This run uses the IHP SG13G2 PDK with a modified .lib file. The gates' delay, capacitance and power values were changed, so the results differ from those of the original IHP SG13G2. The other PDK files (.lef, .gds, wire RC) are unchanged.

<file path="config.mk">
export PLATFORM = ihp-sg13g2
export DESIGN_NAME = shift_sub_divider_flat
export DESIGN_NICKNAME = d
export VERILOG_FILES = /design/src/rtl/shift_sub_divider_if.sv /design/src/rtl/shift_sub_divider.sv /design/src/flat_wrapper.sv
export SDC_FILE = /design/constraint.sdc
export NUM_CORES = 1
export LEC_CHECK = 0
export BUFFER_PORTS_ARGS = -buffer_cell sg13g2_buf_2
export CAP_MARGIN = 10
export CORE_MARGIN = 20
export CORE_UTILIZATION = 58
export CTS_BUF_LIST = sg13g2_buf_16
export CTS_CLUSTER_DIAMETER = 200
export CTS_CLUSTER_SIZE = 6
export DETAILED_ROUTE_END_ITERATION = 8
export LIB_FILES = /design/modified/sg13g2_stdcell_typ_1p20V_25C.lib
export PLACE_DENSITY_LB_ADDON = 0.08
export SETUP_SLACK_MARGIN = 0.05
export SKIP_LAST_GASP = 1
export SLEW_MARGIN = 20
export SYNTH_ARGS = -nofsm -noshare
export SYNTH_HDL_FRONTEND = slang
export SYNTH_SLANG_ARGS = --single-unit
export TNS_END_PERCENT = 50
</file>
<file path="constraint.sdc">
create_clock -name clk -period 2.15 [get_ports clk]
set_input_delay 0.3225 -clock clk [delete_from_list [all_inputs] [get_ports clk]]
set_output_delay 0.3225 -clock clk [all_outputs]
set_load 0.02 [all_outputs]
</file>
<file path="src/rtl/shift_sub_divider_if.sv">
// Handshake and result bundle of the shift-and-subtract divider.
// The master issues divisions and the slave (the divider) returns results.
interface shift_sub_divider_if #(
  parameter int unsigned WIDTH = 16
);
  logic             start;
  logic [WIDTH-1:0] input1;
  logic [WIDTH-1:0] input2;
  logic [WIDTH-1:0] quotient;
  logic [WIDTH-1:0] remainder;
  logic             busy;
  logic             done;
  logic             div_by_zero;

  modport master (
    output start, input1, input2,
    input  quotient, remainder, busy, done, div_by_zero
  );

  modport slave (
    input  start, input1, input2,
    output quotient, remainder, busy, done, div_by_zero
  );
endinterface

</file>
<file path="src/rtl/shift_sub_divider.sv">
// Sequential 16-bit unsigned restoring divider: one quotient bit per clock,
// results and a one-cycle done pulse after 16 iterations.
module shift_sub_divider (
  input  logic               clk,
  input  logic               rst_n,
  shift_sub_divider_if.slave bus
);
  localparam int unsigned WIDTH = 16;
  localparam int unsigned CNT_W = $clog2(WIDTH);

  typedef enum logic [0:0] {
    IDLE = 1'b0,
    CALC = 1'b1
  } state_t;

  state_t           state;
  logic [WIDTH-1:0] d_reg;
  logic [WIDTH-1:0] q_reg;
  logic [WIDTH-1:0] r_reg;
  logic [CNT_W-1:0] cnt;

  logic [WIDTH:0]   t;
  logic             ge;
  logic [WIDTH-1:0] r_next;
  logic [WIDTH-1:0] q_next;

  // One restoring step; the trial value is WIDTH+1 bits so a full-scale
  // divisor never overflows the compare or subtract.
  always_comb begin
    t      = {r_reg, q_reg[WIDTH-1]};
    ge     = (t >= {1'b0, d_reg});
    r_next = ge ? WIDTH'(t - {1'b0, d_reg}) : t[WIDTH-1:0];
    q_next = {q_reg[WIDTH-2:0], ge};
  end

  always_ff @(posedge clk or negedge rst_n) begin
    if (!rst_n) begin
      state           <= IDLE;
      d_reg           <= '0;
      q_reg           <= '0;
      r_reg           <= '0;
      cnt             <= '0;
      bus.quotient    <= '0;
      bus.remainder   <= '0;
      bus.busy        <= 1'b0;
      bus.done        <= 1'b0;
      bus.div_by_zero <= 1'b0;
    end else begin
      bus.done <= 1'b0;
      case (state)
        IDLE: begin
          if (bus.start) begin
            if (bus.input2 == '0) begin
              // Divide by zero resolves immediately without iterating.
              bus.quotient    <= '1;
              bus.remainder   <= bus.input1;
              bus.div_by_zero <= 1'b1;
              bus.done        <= 1'b1;
            end else begin
              d_reg    <= bus.input2;
              q_reg    <= bus.input1;
              r_reg    <= '0;
              cnt      <= '0;
              bus.busy <= 1'b1;
              state    <= CALC;
            end
          end
        end
        CALC: begin
          q_reg <= q_next;
          r_reg <= r_next;
          cnt   <= cnt + CNT_W'(1);
          if (cnt == CNT_W'(WIDTH - 1)) begin
            bus.quotient    <= q_next;
            bus.remainder   <= r_next;
            bus.div_by_zero <= 1'b0;
            bus.done        <= 1'b1;
            bus.busy        <= 1'b0;
            state           <= IDLE;
          end
        end
        default: state <= IDLE;
      endcase
    end
  end
endmodule

</file>
<file path="src/flat_wrapper.sv">
// flat-port wrapper written by rule: the top's interface ports become plain ports
module shift_sub_divider_flat 
  (clk, rst_n, bus_start, bus_input1, bus_input2, bus_quotient, bus_remainder, bus_busy, bus_done, bus_div_by_zero);
  shift_sub_divider_if #(.WIDTH(16)) bus_i ();
  input  logic clk;
  input  logic rst_n;
  input wire logic [$bits(bus_i.start)-1:0] bus_start;
  input wire logic [$bits(bus_i.input1)-1:0] bus_input1;
  input wire logic [$bits(bus_i.input2)-1:0] bus_input2;
  output wire logic [$bits(bus_i.quotient)-1:0] bus_quotient;
  output wire logic [$bits(bus_i.remainder)-1:0] bus_remainder;
  output wire logic [$bits(bus_i.busy)-1:0] bus_busy;
  output wire logic [$bits(bus_i.done)-1:0] bus_done;
  output wire logic [$bits(bus_i.div_by_zero)-1:0] bus_div_by_zero;
  assign bus_i.start = bus_start;
  assign bus_i.input1 = bus_input1;
  assign bus_i.input2 = bus_input2;
  assign bus_quotient = bus_i.quotient;
  assign bus_remainder = bus_i.remainder;
  assign bus_busy = bus_i.busy;
  assign bus_done = bus_i.done;
  assign bus_div_by_zero = bus_i.div_by_zero;
  shift_sub_divider u_core (.clk(clk), .rst_n(rst_n), .bus(bus_i));
endmodule
</file>
<file path="ihp-sg13g2_excerpts/config.mk">
# Excerpt of ihp-sg13g2/config.mk
# A value set with ?= is a default, which the design's own settings replace.
export DONT_USE_CELLS += \
sg13g2_lgcp_1 \
sg13g2_sighold \
sg13g2_slgcp_1 \
sg13g2_dfrbp_2
export IO_PLACER_V ?= Metal2
export IO_PLACER_H ?= Metal3
export CORE_MARGIN ?= 17.5
export PLACE_DENSITY ?= 0.65
export MIN_ROUTING_LAYER    ?= Metal2
export MAX_ROUTING_LAYER    ?= Metal5
</file>
<file path="ihp-sg13g2_excerpts/tech.lef">
# Excerpt of ihp-sg13g2/lef/sg13g2_tech.lef
LAYER Metal1
  TYPE ROUTING ;
  DIRECTION HORIZONTAL ;
  PITCH 0.42 ;
  WIDTH 0.16 ;
END Metal1
LAYER Metal2
  TYPE ROUTING ;
  DIRECTION VERTICAL ;
  PITCH 0.48 ;
  WIDTH 0.20 ;
END Metal2
LAYER Metal3
  TYPE ROUTING ;
  DIRECTION HORIZONTAL ;
  PITCH 0.42 ;
  WIDTH 0.20 ;
END Metal3
LAYER Metal4
  TYPE ROUTING ;
  DIRECTION VERTICAL ;
  PITCH 0.48 ;
  WIDTH 0.20 ;
END Metal4
LAYER Metal5
  TYPE ROUTING ;
  DIRECTION HORIZONTAL ;
  PITCH 0.42 ;
  WIDTH 0.20 ;
END Metal5
# Excerpt of ihp-sg13g2/lef/sg13g2_stdcell.lef
SITE CoreSite
  CLASS CORE ;
  SIZE 0.48 BY 3.78 ;
END CoreSite
</file>
<file path="ihp-sg13g2_excerpts/setRC.tcl">
# Excerpt of ihp-sg13g2/setRC.tcl
# kohm/um and pF/um, for estimates until the routed wires are extracted.
set_layer_rc -layer Metal2 -resistance 2.53519E-03 -capacitance 1.69121E-04
set_layer_rc -layer Metal3 -resistance 1.54329E-03 -capacitance 1.82832E-04
set_layer_rc -layer Metal4 -resistance 6.31424E-04 -capacitance 1.66454E-04
set_layer_rc -layer Metal5 -resistance 6.84051E-04 -capacitance 8.57431E-05
set_wire_rc -signal -resistance 2.07259E-03 -capacitance 1.73072E-04
set_wire_rc -clock -resistance 2.48603E-03 -capacitance 1.44812E-04
</file>
<file path="ihp-sg13g2_excerpts/modified/cells.lib">
/* Modified .lib (not the original IHP SG13G2 values) */
/* Excerpt of the modified library that the flow read. Cells: for some kinds of gate, the type with
   the most instances after synthesis of the first run. It also covers part of the worst setup path
   after synthesis of the first run. Delay tables are given for some arcs of that path, cut to the
   rows and columns near its slews and loads. Where several tables fit an arc's edges, the slowest
   sets its delay; tables that set no delay on this path are left out. Further tables are examples,
   with their first few index points only. Everything else is left out. */
/* /design/modified/sg13g2_stdcell_typ_1p20V_25C.lib (modified) */
library (sg13g2_stdcell_typ_1p20V_25C) {
  delay_model : table_lookup;
  capacitive_load_unit (1,pf);
  leakage_power_unit : "1pW";
  time_unit : "1ns";
  voltage_unit : "1V";
  nom_voltage : 1.2;
  power_lut_template (POWER_7x7ds1) {
    variable_1 : input_transition_time;
    variable_2 : total_output_net_capacitance;
  }
  lu_table_template (TIMING_DELAY_7x7ds1) {
    variable_1 : input_net_transition;
    variable_2 : total_output_net_capacitance;
  }
  power_lut_template (passive_POWER_7x1ds1) {
    variable_1 : input_transition_time;
  }
  cell (sg13g2_a21oi_1) {
    area : 9.072;
    cell_leakage_power : 119.056;
    pin (Y) {
      direction : "output";
      function : "!((A1*A2)+B1)";
    }
    pin (A1) {
      direction : "input";
      capacitance : 0.00322489;
    }
    pin (A2) {
      direction : "input";
      capacitance : 0.00326295;
    }
    pin (B1) {
      direction : "input";
      capacitance : 0.00307977;
    }
  }
  cell (sg13g2_a21oi_2) {
    area : 14.5152;
    pin (Y) {
      direction : "output";
      function : "!((A1*A2)+B1)";
      timing () {
        related_pin : "B1";
        timing_sense : negative_unate;
        timing_type : combinational;
        when : "(A1 * !A2)";
        cell_rise (TIMING_DELAY_7x7ds1) {
          index_1 ("0.0186, 0.0966, 0.174");
          index_2 ("0.001, 0.0468");
          values ( \
            "0.051053, 0.225041", \
            "0.083889, 0.269791", \
            "0.103085, 0.312845" \
          );
        }
      }
    }
    pin (A1) {
      direction : "input";
      capacitance : 0.00621995;
    }
    pin (A2) {
      direction : "input";
      capacitance : 0.0065059;
    }
    pin (B1) {
      direction : "input";
      capacitance : 0.00603492;
    }
  }
  cell (sg13g2_and2_1) {
    area : 9.072;
    cell_leakage_power : 99.0792;
    pin (X) {
      direction : "output";
      function : "(A*B)";
      timing () {
        related_pin : "A";
        timing_sense : positive_unate;
        timing_type : combinational;
        cell_rise (TIMING_DELAY_7x7ds1) {
          index_1 ("0.0186, 0.0966");
          index_2 ("0.001, 0.0234");
          values ( \
            "0.0669605, 0.136433", \
            "0.0994721, 0.169927" \
          );
        }
      }
    }
    pin (A) {
      direction : "input";
      capacitance : 0.00185607;
    }
    pin (B) {
      direction : "input";
      capacitance : 0.00185137;
    }
  }
  cell (sg13g2_buf_1) {
    area : 7.2576;
    cell_leakage_power : 71.7061;
    pin (X) {
      direction : "output";
      function : "A";
    }
    pin (A) {
      direction : "input";
      capacitance : 0.00194652;
    }
  }
  cell (sg13g2_buf_16) {
    area : 45.36;
    pin (X) {
      direction : "output";
      function : "A";
      timing () {
        related_pin : "A";
        timing_sense : positive_unate;
        timing_type : combinational;
        cell_fall (TIMING_DELAY_7x7ds1) {
          index_1 ("0.0186, 0.0966");
          index_2 ("0.001, 0.3744");
          values ( \
            "0.0542857, 0.111422", \
            "0.086135, 0.144384" \
          );
        }
      }
    }
    pin (A) {
      direction : "input";
      capacitance : 0.0146629;
    }
  }
  cell (sg13g2_dfrbpq_1) {
    area : 48.9888;
    cell_leakage_power : 500.306;
    pin (Q) {
      direction : "output";
      function : "IQ";
      timing () {
        related_pin : "CLK";
        timing_sense : non_unate;
        timing_type : rising_edge;
        cell_fall (TIMING_DELAY_7x7ds1) {
          index_1 ("0.0186, 0.0966");
          index_2 ("0.001, 0.0234, 0.039");
          values ( \
            "0.177428, 0.240486, 0.280291", \
            "0.220678, 0.283881, 0.323843" \
          );
        }
      }
    }
    pin (CLK) {
      direction : "input";
      capacitance : 0.00199417;
      internal_power () {
        rise_power (passive_POWER_7x1ds1) {
          index_1 ("0.0186, 0.0966, 0.174");
          values ( \
            "0.0138085, 0.0133256, 0.0133586" \
          );
        }
      }
    }
    pin (D) {
      direction : "input";
      capacitance : 0.00102213;
    }
    pin (RESET_B) {
      direction : "input";
      capacitance : 0.0036624;
    }
    ff (IQ,IQN) {
      clear : "RESET_B'";
      clocked_on : "CLK";
      next_state : "D";
    }
  }
  cell (sg13g2_inv_1) {
    area : 5.4432;
    cell_leakage_power : 40.322;
    pin (Y) {
      direction : "output";
      function : "!(A)";
      timing () {
        related_pin : "A";
        timing_sense : negative_unate;
        timing_type : combinational;
        cell_rise (TIMING_DELAY_7x7ds1) {
          index_1 ("0.0186, 0.0966");
          index_2 ("0.001, 0.0234");
          values ( \
            "0.0160405, 0.0662196", \
            "0.0310701, 0.0993556" \
          );
        }
      }
    }
    pin (A) {
      direction : "input";
      capacitance : 0.00283878;
    }
  }
  cell (sg13g2_mux2_1) {
    area : 18.144;
    cell_leakage_power : 224.168;
    pin (X) {
      direction : "output";
      function : "(!S*A0)+(S*A1)";
      timing () {
        related_pin : "A0";
        timing_sense : positive_unate;
        timing_type : combinational;
        cell_rise (TIMING_DELAY_7x7ds1) {
          index_1 ("0.0186, 0.0966");
          index_2 ("0.001, 0.0234, 0.039");
          values ( \
            "0.0552114, 0.104564, 0.135585", \
            "0.0800298, 0.129615, 0.160704" \
          );
        }
      }
    }
    pin (A0) {
      direction : "input";
      capacitance : 0.00197419;
    }
    pin (A1) {
      direction : "input";
      capacitance : 0.00204807;
    }
    pin (S) {
      direction : "input";
      capacitance : 0.00358572;
    }
  }
  cell (sg13g2_nand2_1) {
    area : 7.2576;
    cell_leakage_power : 99.9321;
    pin (Y) {
      direction : "output";
      function : "!(A*B)";
      internal_power () {
        related_pin : "B";
        rise_power (POWER_7x7ds1) {
          index_1 ("0.0186, 0.0966, 0.174");
          index_2 ("0.001, 0.0234, 0.039");
          values ( \
            "0.00237851, 0.00255841, 0.00252831", \
            "0.00219249, 0.00239242, 0.00239876", \
            "0.00233435, 0.00231723, 0.00236247" \
          );
        }
      }
    }
    pin (A) {
      direction : "input";
      capacitance : 0.00225103;
    }
    pin (B) {
      direction : "input";
      capacitance : 0.00232293;
    }
  }
  cell (sg13g2_nand3_1) {
    area : 9.072;
    pin (Y) {
      direction : "output";
      function : "!(A*B*C)";
      timing () {
        related_pin : "C";
        timing_sense : negative_unate;
        timing_type : combinational;
        cell_fall (TIMING_DELAY_7x7ds1) {
          index_1 ("0.0186, 0.0966");
          index_2 ("0.001, 0.0234, 0.039");
          values ( \
            "0.0674383, 0.227165, 0.336823", \
            "0.0978136, 0.26404, 0.374285" \
          );
        }
      }
    }
    pin (A) {
      direction : "input";
      capacitance : 0.00224622;
    }
    pin (B) {
      direction : "input";
      capacitance : 0.0023474;
    }
    pin (C) {
      direction : "input";
      capacitance : 0.00232375;
    }
  }
  cell (sg13g2_nor2_1) {
    area : 7.2576;
    cell_leakage_power : 115.264;
    pin (Y) {
      direction : "output";
      function : "!(A+B)";
    }
    pin (A) {
      direction : "input";
      capacitance : 0.00285824;
    }
    pin (B) {
      direction : "input";
      capacitance : 0.00274392;
    }
  }
  cell (sg13g2_nor2b_2) {
    area : 12.7008;
    pin (Y) {
      direction : "output";
      function : "!(A+!B_N)";
      timing () {
        related_pin : "B_N";
        timing_sense : positive_unate;
        timing_type : combinational;
        cell_fall (TIMING_DELAY_7x7ds1) {
          index_1 ("0.0186, 0.0966");
          index_2 ("0.001, 0.0468, 0.078");
          values ( \
            "0.0462327, 0.0856528, 0.109498", \
            "0.0705144, 0.110627, 0.134517" \
          );
        }
      }
    }
    pin (A) {
      direction : "input";
      capacitance : 0.00533135;
    }
    pin (B_N) {
      direction : "input";
      capacitance : 0.00251964;
    }
  }
  cell (sg13g2_o21ai_1) {
    area : 9.072;
    cell_leakage_power : 103.845;
    pin (Y) {
      direction : "output";
      function : "!((A1+A2)*B1)";
      timing () {
        related_pin : "A1";
        timing_sense : negative_unate;
        timing_type : combinational;
        cell_rise (TIMING_DELAY_7x7ds1) {
          index_1 ("0.0186, 0.0966, 0.174");
          index_2 ("0.001, 0.0234");
          values ( \
            "0.0554784, 0.18561", \
            "0.0791391, 0.212507", \
            "0.0945237, 0.235525" \
          );
        }
      }
      internal_power () {
        related_pin : "B1";
        rise_power (POWER_7x7ds1) {
          index_1 ("0.0186, 0.0966");
          index_2 ("0.001, 0.0234, 0.039");
          values ( \
            "0.0021922, 0.00285698, 0.00284711", \
            "0.00199367, 0.00255146, 0.0026019" \
          );
        }
      }
    }
    pin (A1) {
      direction : "input";
      capacitance : 0.00367499;
    }
    pin (A2) {
      direction : "input";
      capacitance : 0.00364125;
    }
    pin (B1) {
      direction : "input";
      capacitance : 0.0034985;
    }
  }
  cell (sg13g2_or3_1) {
    area : 12.7008;
    cell_leakage_power : 157.281;
    pin (X) {
      direction : "output";
      function : "(A+B+C)";
    }
    pin (A) {
      direction : "input";
      capacitance : 0.00186785;
    }
    pin (B) {
      direction : "input";
      capacitance : 0.00181989;
    }
    pin (C) {
      direction : "input";
      capacitance : 0.00173022;
    }
  }
  cell (sg13g2_or4_1) {
    area : 14.5152;
    pin (X) {
      direction : "output";
      function : "(A+B+C+D)";
      timing () {
        related_pin : "A";
        timing_sense : positive_unate;
        timing_type : combinational;
        cell_fall (TIMING_DELAY_7x7ds1) {
          index_1 ("0.0186, 0.0966, 0.174");
          index_2 ("0.001, 0.0234, 0.039");
          values ( \
            "0.208684, 0.306087, 0.352078", \
            "0.238011, 0.335391, 0.382187", \
            "0.259167, 0.357248, 0.403649" \
          );
        }
      }
    }
    pin (A) {
      direction : "input";
      capacitance : 0.00186325;
    }
    pin (B) {
      direction : "input";
      capacitance : 0.00179795;
    }
    pin (C) {
      direction : "input";
      capacitance : 0.00177436;
    }
    pin (D) {
      direction : "input";
      capacitance : 0.00171525;
    }
  }
  cell (sg13g2_xnor2_1) {
    area : 14.5152;
    cell_leakage_power : 171.395;
    pin (Y) {
      direction : "output";
      function : "!(A^B)";
      timing () {
        related_pin : "B";
        timing_sense : positive_unate;
        timing_type : combinational;
        when : "A";
        cell_fall (TIMING_DELAY_7x7ds1) {
          index_1 ("0.0186, 0.0966");
          index_2 ("0.001, 0.0234");
          values ( \
            "0.0769757, 0.174613", \
            "0.111235, 0.211454" \
          );
        }
      }
    }
    pin (A) {
      direction : "input";
      capacitance : 0.00449743;
    }
    pin (B) {
      direction : "input";
      capacitance : 0.00407065;
    }
  }
}
</file>
# results with the modified .lib
-- After elaboration in Yosys (flattened, before gate mapping)
Index checks and enable logic that the tools add are counted.
- register bits: 88
- input port bits: 35
- output and inout bits: 35
- add/subtract/negate cells: 2
- order comparisons: 1
- equality and inequality tests: 5
- muxes and demuxes: 33
- bitwise logic cells: 2
- reductions and logical operators: 5
- operator list (operator ; count):
    two-way mux 16 bit ; 11
    case mux 16 bit (2 select lines) ; 4
    >= comparator 17 x 16 -> 1 bit ; 1
    zero test 16 bit ; 1
    subtractor 16 bit ; 1
    two-way mux 1 bit ; 11
    AND reduction 3 bit ; 3
    two-way mux 4 bit ; 2
    case mux 1 bit (2 select lines) ; 4
    case mux 4 bit (2 select lines) ; 1
    != test 2 bit (second input constant) ; 3
    adder 4 x 1 -> 4 bit (second input constant) ; 1
    equality test 4 bit (second input constant) ; 1
    != test 2 x 1 -> 1 bit (second input constant) ; 1
    NOT 1 bit ; 2
    AND reduction 2 bit ; 1

-- Longest topological paths before layout
Gate-level depths: netlist of the first run.
- depth in word-level cells: 4
- mapped depth: 13
- depth with buffers taken out: 10

-- Worst setup path after synthesis of the first run
OpenSTA, ideal clock, no wires.
- kind: reg-to-reg
- start point: register u_core.r_reg[5]
- end point: register, netlist name u_core.bus.remainder[14]
- setup time: 165 ps
- arrival: 1547 ps
- slack: 438 ps
- cell stages (with the launch flop): 12
- cells stage by stage: dfrbpq_1 -> buf_16 -> nor2b_2 -> or4_1 -> a21oi_2 -> nand4_1 -> nand4_1 -> nand3_1 -> a221oi_1 -> nor3_1 -> xnor2_1 -> a221oi_1
- longest elaborated chain between the ends: 4
- elaborated cells between the ends (all ways): 5
- RTL lines (element ; line ; RTL):
    start, declared ; shift_sub_divider.sv:19 ; logic [WIDTH-1:0] r_reg;
    start signal, assigned ; shift_sub_divider.sv:71 ; r_reg <= r_next;
    subtractor 16 bit or >= comparator 17 x 16 -> 1 bit (tied branches) ; shift_sub_divider.sv:32, shift_sub_divider.sv:31 ;
    two-way mux 16 bit (*) ; shift_sub_divider.sv:32 ; r_next = ge ? WIDTH'(t - {1'b0, d_reg}) : t[WIDTH-1:0];
    two-way mux 16 bit (*) ; shift_sub_divider.sv:73 ; if (cnt == CNT_W'(WIDTH - 1)) begin
    case mux 16 bit (2 select lines) (*) ; shift_sub_divider.sv:50 ; case (state)
Every way passes the cells marked *; elsewhere a longest branch is shown, timed or not. The select of a mux whose other input is x is not followed.
A chain may end at the register's enable or synchronous reset.

-- Worst setup path after layout of the first run
- start point: register u_core.d_reg[6]
- end point: register, netlist name u_core.bus.remainder[14]
- longest elaborated chain between the ends: 4
- elaborated cells between the ends (all ways): 5
- RTL lines (element ; line ; RTL):
    start, declared ; shift_sub_divider.sv:17 ; logic [WIDTH-1:0] d_reg;
    start signal, assigned ; shift_sub_divider.sv:60 ; d_reg <= bus.input2;
    subtractor 16 bit or >= comparator 17 x 16 -> 1 bit (tied branches) ; shift_sub_divider.sv:32, shift_sub_divider.sv:31 ;
    two-way mux 16 bit (*) ; shift_sub_divider.sv:32 ;
    two-way mux 16 bit (*) ; shift_sub_divider.sv:73 ;
    case mux 16 bit (2 select lines) (*) ; shift_sub_divider.sv:50 ;
Marks and branches as above.

-- The excerpt's cells in the synthesized netlist of the first run
- cells by type (library cell ; count ; area (µm²)):
    dfrbpq_1 ; 88 ; 4311.0
    nand2_1 ; 69 ; 500.8
    o21ai_1 ; 53 ; 480.8
    a21oi_1 ; 45 ; 408.2
    inv_1 ; 39 ; 212.3
    nand3_1 ; 33 ; 299.4
    nor2_1 ; 26 ; 188.7
    mux2_1 ; 24 ; 435.5
    xnor2_1 ; 24 ; 348.4
    buf_1 ; 24 ; 174.2
    and2_1 ; 19 ; 172.4
    nor2b_2 ; 3 ; 38.1
    or3_1 ; 3 ; 38.1
    or4_1 ; 2 ; 29.0
    buf_16 ; 1 ; 45.4
    a21oi_2 ; 1 ; 14.5
    types not in the excerpt (19) ; 119 ; 1467.7
    all cells ; 573 ; 9164.4

-- Cell delays on the worst setup path before layout of the first run
OpenSTA, ideal clock, no wires.
- kind: reg-to-reg
- launch clock arrival: 0.0000 ns
- arcs (library cell ; pins ; transitions ; slew at the input (ns) ; load capacitance (pF) ; cell delay (ns) ; output arrival (ns)):
    dfrbpq_1 ; CLK->Q ; rise->fall ; 0.0000 ; 0.0144 ; 0.2049 ; 0.2049
    buf_16 ; A->X ; fall->fall ; 0.0609 ; 0.0217 ; 0.0748 ; 0.2796
    nor2b_2 ; B_N->Y ; fall->fall ; 0.0185 ; 0.0046 ; 0.0493 ; 0.3290
    or4_1 ; A->X ; fall->fall ; 0.0166 ; 0.0111 ; 0.2520 ; 0.5810
    a21oi_2 ; B1->Y ; fall->rise ; 0.0762 ; 0.0024 ; 0.0811 ; 0.6620
    nand4_1 ; C->Y ; rise->fall ; 0.0587 ; 0.0091 ; 0.1858 ; 0.8478
    nand4_1 ; C->Y ; fall->rise ; 0.1661 ; 0.0043 ; 0.1117 ; 0.9595
    nand3_1 ; C->Y ; rise->fall ; 0.0798 ; 0.0032 ; 0.1072 ; 1.0667
    a221oi_1 ; B2->Y ; fall->rise ; 0.0662 ; 0.0028 ; 0.1791 ; 1.2458
    nor3_1 ; A->Y ; rise->fall ; 0.1355 ; 0.0040 ; 0.0519 ; 1.2977
    xnor2_1 ; B->Y ; fall->fall ; 0.0333 ; 0.0066 ; 0.1078 ; 1.4055
    a221oi_1 ; B1->Y ; fall->rise ; 0.0639 ; 0.0010 ; 0.1410 ; 1.5466
- arrival: 1.5466 ns
- required time: 1.9846 ns
- slack: 0.4380 ns

# results with the modified .lib
==> metrics, run 1 <==
Peak VDD IR 17.1 mV; # rows 32; total grt overflow 0; Via density 6.35; #FFs+latches synth 88; Via Count 4,301; hpwl dp 14,100 µm; # placed instances 648; clk root buf buf_16; largest area contributor in the netlist dfrbpq_1; clk slew on worst S/H paths 0.02 ns; Initial Util 60.5%; max-cap violations 0; f_max 502 MHz; Post-Route WL 18,000 µm; Netlist Area Pre-Place 9160 µm²; Final setup violation count 0; post-layout min period 1.99 ns; Synth Instances 573; status complete, but fails checks; Setup Crit Path Kind flip-flop to flip-flop; failing checks fanout limit; Fin. Hold Viols 0; CTS Buffer Depth 2; Max-slew headroom 87.2%; P&R area growth vs syn 14.2%; DRT iter0 DRCs 321; TritonCTS buffer count 17; TritonCTS clock tree done; CTS Sinks 88; # Taps 0; yosys warns 1; Tot GR Track Use 8.96%; clk_skew 0.00574 ns; antenna violations before repair 0; post-layout util 69.1%; H-Tree Depth 4; largest net degree at the start of global routing 17; RD Place Congestion 0.543; First-pass DRT Iterations 4; non-filler instance count after layout 677; number of distinct library cells after synthesis 35; n_diodes 0; vias in the first global route 4,496; top cell type's share of synthesized area 47.0%; Critical Path RT 2.15 ns; Setup crit start kind flip-flop; core area 15,200 µm²; share of cells above drive strength 1 15.5%; DRC errors left 0; die area 27,500 µm²; dpl ws 0.122 ns; Die Ht 166 µm; Clk Latency, worst-skew pair 0.17 ns; die width 166 µm; PwrDens 957 nW/µm²; syn avg cell area 16.0 µm²; Slew @ Worst Pin 0.322 ns; PortBufs 69; Worst EP arrival 1.99 ns; pins over their fanout limit 1; commonest cells after routing, fill and taps aside dfrbpq_1, buf_2, nand2_1; global-route wire length before repair 28,700 µm; Synth area leaders dfrbpq_1, nand2_1, o21ai_1; RSZ-0062 raised after global routing false; Hold WC Path Type flip-flop to flip-flop; Fin Setup TNS 0 ns; fillers 718; critical path fanouts, max 8; most common cell after layout, fill and taps aside dfrbpq_1; DR WL/cell 26.6 µm; final worst slack 0.156 ns; Final nets 706; Antenna Nets Post-Route 0; Leak Pwr 0.287 µW; Syn Nets 608; fin. max-slew vios 0; I/O pin count 70; sequential element share of the synthesized area 47.0%; Worst Setup End Kind flip-flop; Hold-fix buffers, CTS 0; crit share post-route 92.7%
## stage by stage
step                power (µW)  area [µm²]  hold slack, ns
finish                   10000       10500           0.307
global route             10500       10500           0.282
CTS                       9960       10400           0.292
detailed placement        8200        9590           0.301
global placement          8100        9590           0.303
floorplan                 7560        9160           0.302
## final timing paths
kind | start | endpoint | slack (ns) | cells past startpoint
min reg2reg | u_core.bus.busy | u_core.bus.busy | 0.31 | 2
max in group asynchronous | rst_n | u_core.r_reg[5] | 1.21 | 4
max | u_core.d_reg[6] | u_core.bus.remainder[14] | 0.16 | 10
max reg2reg | u_core.d_reg[6] | u_core.bus.remainder[14] | 0.16 | 10
min in group asynchronous | rst_n | u_core.bus.quotient[6] | 0.37 | 1
min | u_core.bus.busy | u_core.bus.busy | 0.31 | 2
## where the power goes
| part | internal [µW] | switching [µW] | total [µW] |
|---|---|---|---|
| Sequential | 4260 | 421 | 4680 |
| Clock | 1280 | 446 | 1730 |
| Combinational | 1810 | 1800 | 3610 |
## synth_stat cells, drive strengths merged
library cell / n
a21o: 4
a21oi: 46
a221oi: 18
a22oi: 3
and2: 19
and3: 4
buf: 49
dfrbpq: 88
inv: 40
mux2: 24
nand2: 69
nand2b: 13
nand3: 33
nand4: 7
nor2: 29
nor2b: 14
nor3: 10
nor4: 8
o21ai: 53
or2: 4
or3: 4
or4: 2
xnor2: 24
xor2: 8
## critical path, cell delays in order (launching register included)
cell and delay (ns):
dfrbpq_1 0.29, nor2b_2 0.04, or4_1 0.27, a21oi_2 0.09
nand4_1 0.30, nand4_1 0.16, nand3_1 0.13, a221oi_1 0.20
nor3_1 0.06, xnor2_1 0.12, a221oi_1 0.16
## kinds of logic (layout without fill, tap and decap cells)
family / after synthesis / count (layout) / synth area share, %
AOI/OAI and AO/OA: 124 / 124 / 13.6
xor gates and xnor gates: 32 / 32 / 5.07
buffers and inverters: 89 / 193 / 9.01
DFF: 88 / 88 / 47.0
muxes: 24 / 24 / 4.75
and+or+nand+nor: 216 / 216 / 20.5
## routing by layer
layer	GRT usage [%]	routed length (µm)
Metal3	13.8	7820
Metal5	0	32
Metal2	23.2	9590
Metal4	0	591
## layout make-up
class | count | area (µm²) | share of cell area [%]
Clock buffer | 17 | 771 | 7.37
Timing Repair Buffer | 128 | 1060 | 10.1
Sequential cell | 88 | 4310 | 41.2
Clock inverter | 8 | 43.5 | 0.416
Inverter | 40 | 220 | 2.10
Multi-Input combinational cell | 396 | 4060 | 38.8
## what timing repair did
action / in CTS / in global routing
endpoints found under the setup margin: 0 / 19
setup buffers: 0 / 4
gates resized for setup: 0 / 4
Note: power is estimated with default switching activity, not from simulation.
==> inputs of run 2 (changes only) <==
- BUFFER_PORTS_ARGS: -buffer_cell sg13g2_buf_2 -> -buffer_cell sg13g2_buf_4
# results with the modified .lib
==> run 2 against run 1 <==
  * The run still ends with fanout limit unresolved
  * Total power is 2.0% higher
  * Utilization up 2.3 points
  * Clock skew fell by 0.0024 ns
  * Clock power hardly changed
  * Combinational power increased by 4%
  * Cell count is 0.30% higher
  * Setup slack lost 0.014 ns
  * Sequential power grew 0.9%
  * Largest cell class unchanged
  * Flip-flop and latch count is the same
  * Routed wire length grew 4.1%
==> metrics, run 2 (synthesized netlist as in run 1, its figures left out) <==
Via Count 4,424 (+2.9%); Antenna Nets Post-Route 0 (unchanged); critical path fanouts, max 6 (-2); Metal3 routed WL 7960 µm (+1.8%); core area 15,200 µm² (unchanged); Worst Setup End Kind flip-flop; # Taps 0 (unchanged); commonest cells after routing, fill and taps aside dfrbpq_1, nand2_1, buf_4; Clk Latency, worst-skew pair 0.17 ns (about the same); Worst EP arrival 2.00 ns (about the same); die area 27,500 µm² (unchanged); Via density 6.52 (+2.6%); most common cell after layout, fill and taps aside dfrbpq_1; P&R area growth vs syn 18.0%; Critical Path RT 2.14 ns (about the same); crit share post-route 93.4% (+0.64 points); TritonCTS buffer count 17 (unchanged); Leak Pwr 0.276 µW (-4.0%); Final nets 708 (+0.28%); # rows 32 (unchanged); f_max 498 MHz (-0.68%); fin. max-slew vios 0 (unchanged); global-route wire length before repair 29,900 µm (+4.4%); post-layout min period 2.01 ns (+0.0137 ns); failing checks fanout limit; H-Tree Depth 4 (unchanged); Post-DP Area 9960 µm² (+3.9%); I/O pin count 70 (unchanged); post-layout util 71.4% (+2.3 points); die width 166 µm (unchanged); top routing layer in use Metal4; combinational power share 36.8% (+0.8 points); Setup Crit Path Kind flip-flop to flip-flop; DR WL/cell 27.6 µm (+3.8%); total grt overflow 0 (unchanged); PwrDens 944 nW/µm² (-1.3%); DRT iter0 DRCs 345 (+7.5%); n_diodes 0 (unchanged); Tot GR Track Use 9.32% (+0.36 points); share of cells above drive strength 1 14.3% (-1.2 points); Setup crit start kind flip-flop; Slew @ Worst Pin 0.325 ns (+0.00285 ns); CTS Sinks 88 (unchanged); Peak VDD IR 11.1 mV (-35%); RD Place Congestion 0.529 (-2.7%); cell area after layout 10,800 µm² (+3.4%); Int Power 7500 µW (+2.0%); First-pass DRT Iterations 4 (unchanged); DRT Metal2 WL 10,000 µm (+4.6%); PortBufs 69 (unchanged); Net Sw Power 2720 µW (+2.1%); pins over their fanout limit 1 (unchanged); hpwl dp 14,600 µm (+3.6%); DRC errors left 0 (unchanged); antenna violations before repair 0 (unchanged); register share of total power 46.2% (-0.5 points); clk root buf buf_16; status complete, but fails checks; CTS resizes 0 (unchanged); WHS 0.311 ns (+0.00431 ns); Max-slew headroom 87.1% (-0.11 points); Die Ht 166 µm (unchanged); clk slew on worst S/H paths 0.02 ns (about the same); TritonCTS clock tree done; vias in the first global route 4,483 (-0.29%); Hold WC Path Type flip-flop to flip-flop; Post-Route WL 18,800 µm (+4.1%); Fin. Hold Viols 0 (unchanged); clock power share 17.0% (-0.3 points); DR WL Metal4 777 µm (+31%); CTS Buffer Depth 2 (unchanged); Initial Util 60.5% (unchanged); clk_skew 0.00338 ns (-0.00236 ns); Sw Ratio 26.6% (about the same); Final setup violation count 0 (unchanged); max-cap violations 0 (unchanged); largest net degree at the start of global routing 17 (unchanged)
run 2: cell count changes in the layout (fill, tap and decap cells not counted), sizes merged:
| cell | previous run | this run |
|---|---|---|
| buf | 145 | 147 |
run 2: worst paths after layout:
check                                      from                       end  slack [ns]  cells after the start
worst max-delay path            u_core.d_reg[5]  u_core.bus.remainder[14]        0.14                     10
worst min-delay path            u_core.bus.busy           u_core.bus.busy        0.31                      2
worst max register to register  u_core.d_reg[5]  u_core.bus.remainder[14]        0.14                     10
worst min register to register  u_core.bus.busy           u_core.bus.busy        0.31                      2
max in group asynchronous                 rst_n           u_core.r_reg[8]        1.16                      4
min in group asynchronous                 rst_n    u_core.bus.quotient[3]        0.37                      1
run 2: stage by stage:
stage,setup TNS (ns),setup slack (ns),power [µW],std cells
after floorplan,0,0.438,7560,573
after global placement,0,0.278,8270,648
after detailed placement,0,0.196,8380,648
after CTS,0,0.184,10200,673
after global routing,-0.0221,-0.0221,10700,679
final,0,0.143,10200,679
run 2: area by class of cell:
cell class | instances | area, µm²
multi-input cells | 396 | 4030
fillers | 704 | 4340
clock buffers | 17 | 771
repair buffers | 130 | 1440
inverters | 40 | 220
clock inverters | 8 | 43.5
flip-flops and latches | 88 | 4310
run 2: power groups by stage:
stage               Clock (µW)  Combinational, µW  Sequential [µW]
floorplan                    0               2890             4680
global route              1810               4110             4800
finish                    1740               3760             4720
detailed placement           0               3640             4740
CTS                       1750               3700             4720
global placement             0               3570             4700
run 2: critical path, cell delays in order (launching register included):
cell	delay, ns
dfrbpq_1	0.27
nand2b_1	0.15
a221oi_1	0.11
or3_1	0.25
o21ai_1	0.15
nand4_1	0.20
and2_1	0.14
a221oi_1	0.22
nor3_1	0.06
xnor2_1	0.12
a221oi_1	0.16
run 2: what timing repair did:
item | in CTS | in global routing
setup endpoints to repair | 0 | 14
setup buffers | 0 | 6
hold buffers | 0 | 0
run 2: layer usage:
metal / vias up / GRT usage [%]
Metal2: 2049 / 24.4
Metal3: 161 / 13.9
Metal4: 0 / 0.211
Metal5: - / 0
Metal1: 2214 / -
==> inputs of run 3 (changes only) <==
- RECOVER_POWER: default -> 25
# results with the modified .lib
==> run 3 against run 2 <==
  * The run still ends with fanout limit unresolved
  * Cell count is the same
  * Count of clock-buffer cells in the layout stayed put
  * Largest cell class unchanged
  * Sequential share of layout area is essentially flat
  * Global-route usage unchanged
==> metrics, run 3 (synthesized netlist as in run 1, its figures left out) <==
status complete, but fails checks; failing checks fanout limit; Metal3 routed WL 7950 µm (about the same); Leak Pwr 0.276 µW (about the same); fin. max-slew vios 0 (unchanged); die width 166 µm (unchanged); f_max 498 MHz (about the same); Peak VDD IR 11.1 mV (about the same); commonest cells after routing, fill and taps aside dfrbpq_1, nand2_1, buf_4; post-layout min period 2.01 ns (-0.000383 ns); Via Count 4,422 (-0.045%); top routing layer in use Metal4; Initial Util 60.5% (unchanged); Fin. Hold Viols 0 (unchanged); DR WL/cell 27.6 µm (about the same); total grt overflow 0 (unchanged); core area 15,200 µm² (unchanged); Max-slew headroom 87.1% (unchanged); Fin Setup TNS 0 ns (unchanged); max incr delay on CP 0.27 ns (about the same); pins over their fanout limit 1 (unchanged); Critical Path RT 2.14 ns (about the same); I/O pin count 70 (unchanged); Setup Crit Path Kind flip-flop to flip-flop; DRT iter0 DRCs 345 (unchanged); Hold WC Path Type flip-flop to flip-flop; worst path bufs/invs 0 (unchanged); cell area after layout 10,800 µm² (about the same); largest net degree at the start of global routing 17 (unchanged); Setup crit start kind flip-flop; Post-Route WL 18,800 µm (about the same); fillers 705 (+0.14%); largest delay contributor family on the critical path simple AND/OR/NAND/NOR gates; clk_skew 0.00278 ns (-0.000608 ns); critical path fanouts, max 6 (unchanged); First-pass DRT Iterations 4 (unchanged); Final setup violation count 0 (unchanged); CTS Sinks 88 (unchanged); Tot GR Track Use 9.32% (unchanged); Worst Setup End Kind flip-flop; RD Place Congestion 0.529 (unchanged); crit share post-route 93.4% (about the same); n_diodes 0 (unchanged); critical path's most frequent cell a221oi_1; clk root buf buf_16; DRT Metal2 WL 10,000 µm (about the same); antenna violations before repair 0 (unchanged); DRC errors left 0 (unchanged); Post-DP Area 9960 µm² (unchanged); final worst slack 0.143 ns (+0.000383 ns); dpl ws 0.196 ns (unchanged); Slew @ Worst Pin 0.325 ns (unchanged); Hold-fix buffers, CTS 0 (unchanged); DR WL Metal4 777 µm (unchanged); max-cap violations 0 (unchanged); CP Cell Sequence nand2b_1 > a221oi_1 > or3_1 > o21ai_1 > nand4_1 > and2_1 > a221oi_1 > nor3_1 > xnor2_1 > a221oi_1; H-Tree Depth 4 (unchanged); die area 27,500 µm² (unchanged); TritonCTS clock tree done; Final nets 708 (unchanged); Via density 6.51 (about the same); P&R area growth vs syn 18.0% (about the same); PwrDens 945 nW/µm² (about the same); Die Ht 166 µm (unchanged); Critical-path top delay cell dfrbpq_1; Clk Latency, worst-skew pair 0.17 ns (about the same); # rows 32 (unchanged); most common cell after layout, fill and taps aside dfrbpq_1; Worst EP arrival 2.00 ns (about the same); TritonCTS buffer count 17 (unchanged); global-route wire length before repair 29,900 µm (unchanged); Antenna Nets Post-Route 0 (unchanged); hpwl dp 14,600 µm (unchanged); PortBufs 69 (unchanged); CTS Buffer Depth 2 (unchanged); Sequential Area 4310 µm² (unchanged); vias in the first global route 4,483 (unchanged); area of the multi-input gates 4030 µm² (unchanged); # Taps 0 (unchanged); clk slew on worst S/H paths 0.02 ns (about the same); share of cells above drive strength 1 14.1% (-0.15 points)
-- run 3: changes by cell type in the layout (fill, tap and decap cells not counted) --
cell,delta
buf_4,-1
buf_1,+1
-- run 3: where the power goes --
part / internal (µW) / switching, µW
clock: 1280 / 452
sequential: 4260 / 464
combinational: 1950 / 1800
-- run 3: worst min-delay path, stage by stage (launching register included) --
cell and delay, ns:
dfrbpq_1 0.19, inv_1 0.03, o21ai_1 0.05
-- run 3: worst paths after layout --
kind / from / end / slack [ns] / cells after the start
worst max-delay path: u_core.d_reg[5] / u_core.bus.remainder[14] / 0.14 / 10
worst min-delay path: u_core.bus.busy / u_core.bus.busy / 0.31 / 2
worst max register to register: u_core.d_reg[5] / u_core.bus.remainder[14] / 0.14 / 10
worst min register to register: u_core.bus.busy / u_core.bus.busy / 0.31 / 2
max in group asynchronous: rst_n / u_core.r_reg[11] / 1.07 / 4
min in group asynchronous: rst_n / u_core.bus.quotient[3] / 0.47 / 1
-- run 3: area by class of cell --
cell class	instances	area share [%]
Clock inverter	8	0.403
Sequential cell	88	39.9
Clock buffer	17	7.13
Multi-Input combinational cell	396	37.3
Timing Repair Buffer	130	13.3
Inverter	40	2.03
-- run 3: per-layer routing --
metal | vias up | track usage [%]
Metal4 | 0 | 0.211
Metal5 | - | 0
Metal2 | 2046 | 24.4
Metal3 | 162 | 13.9
Metal1 | 2214 | -
-- run 3: metrics by stage --
step / total power, µW / util (%) / hold slack (ns) / instances
2_1_floorplan: 7560 / - / 0.302 / 573
3_3_place_gp: 8270 / 65.7 / 0.304 / 648
3_5_place_dp: 8380 / 65.7 / 0.305 / 648
4_1_cts: 10200 / 71.1 / 0.300 / 673
5_1_grt: 10700 / 71.3 / 0.297 / 679
6_report: 10200 / 71.3 / 0.311 / 679
-- run 3: repair_timing --
item | 4_1_cts | 5_1_grt
setup endpoints to repair | 0 | 14
setup buffers | 0 | 6
resized for setup | 0 | 0
hold endpoints to repair | 0 | 0
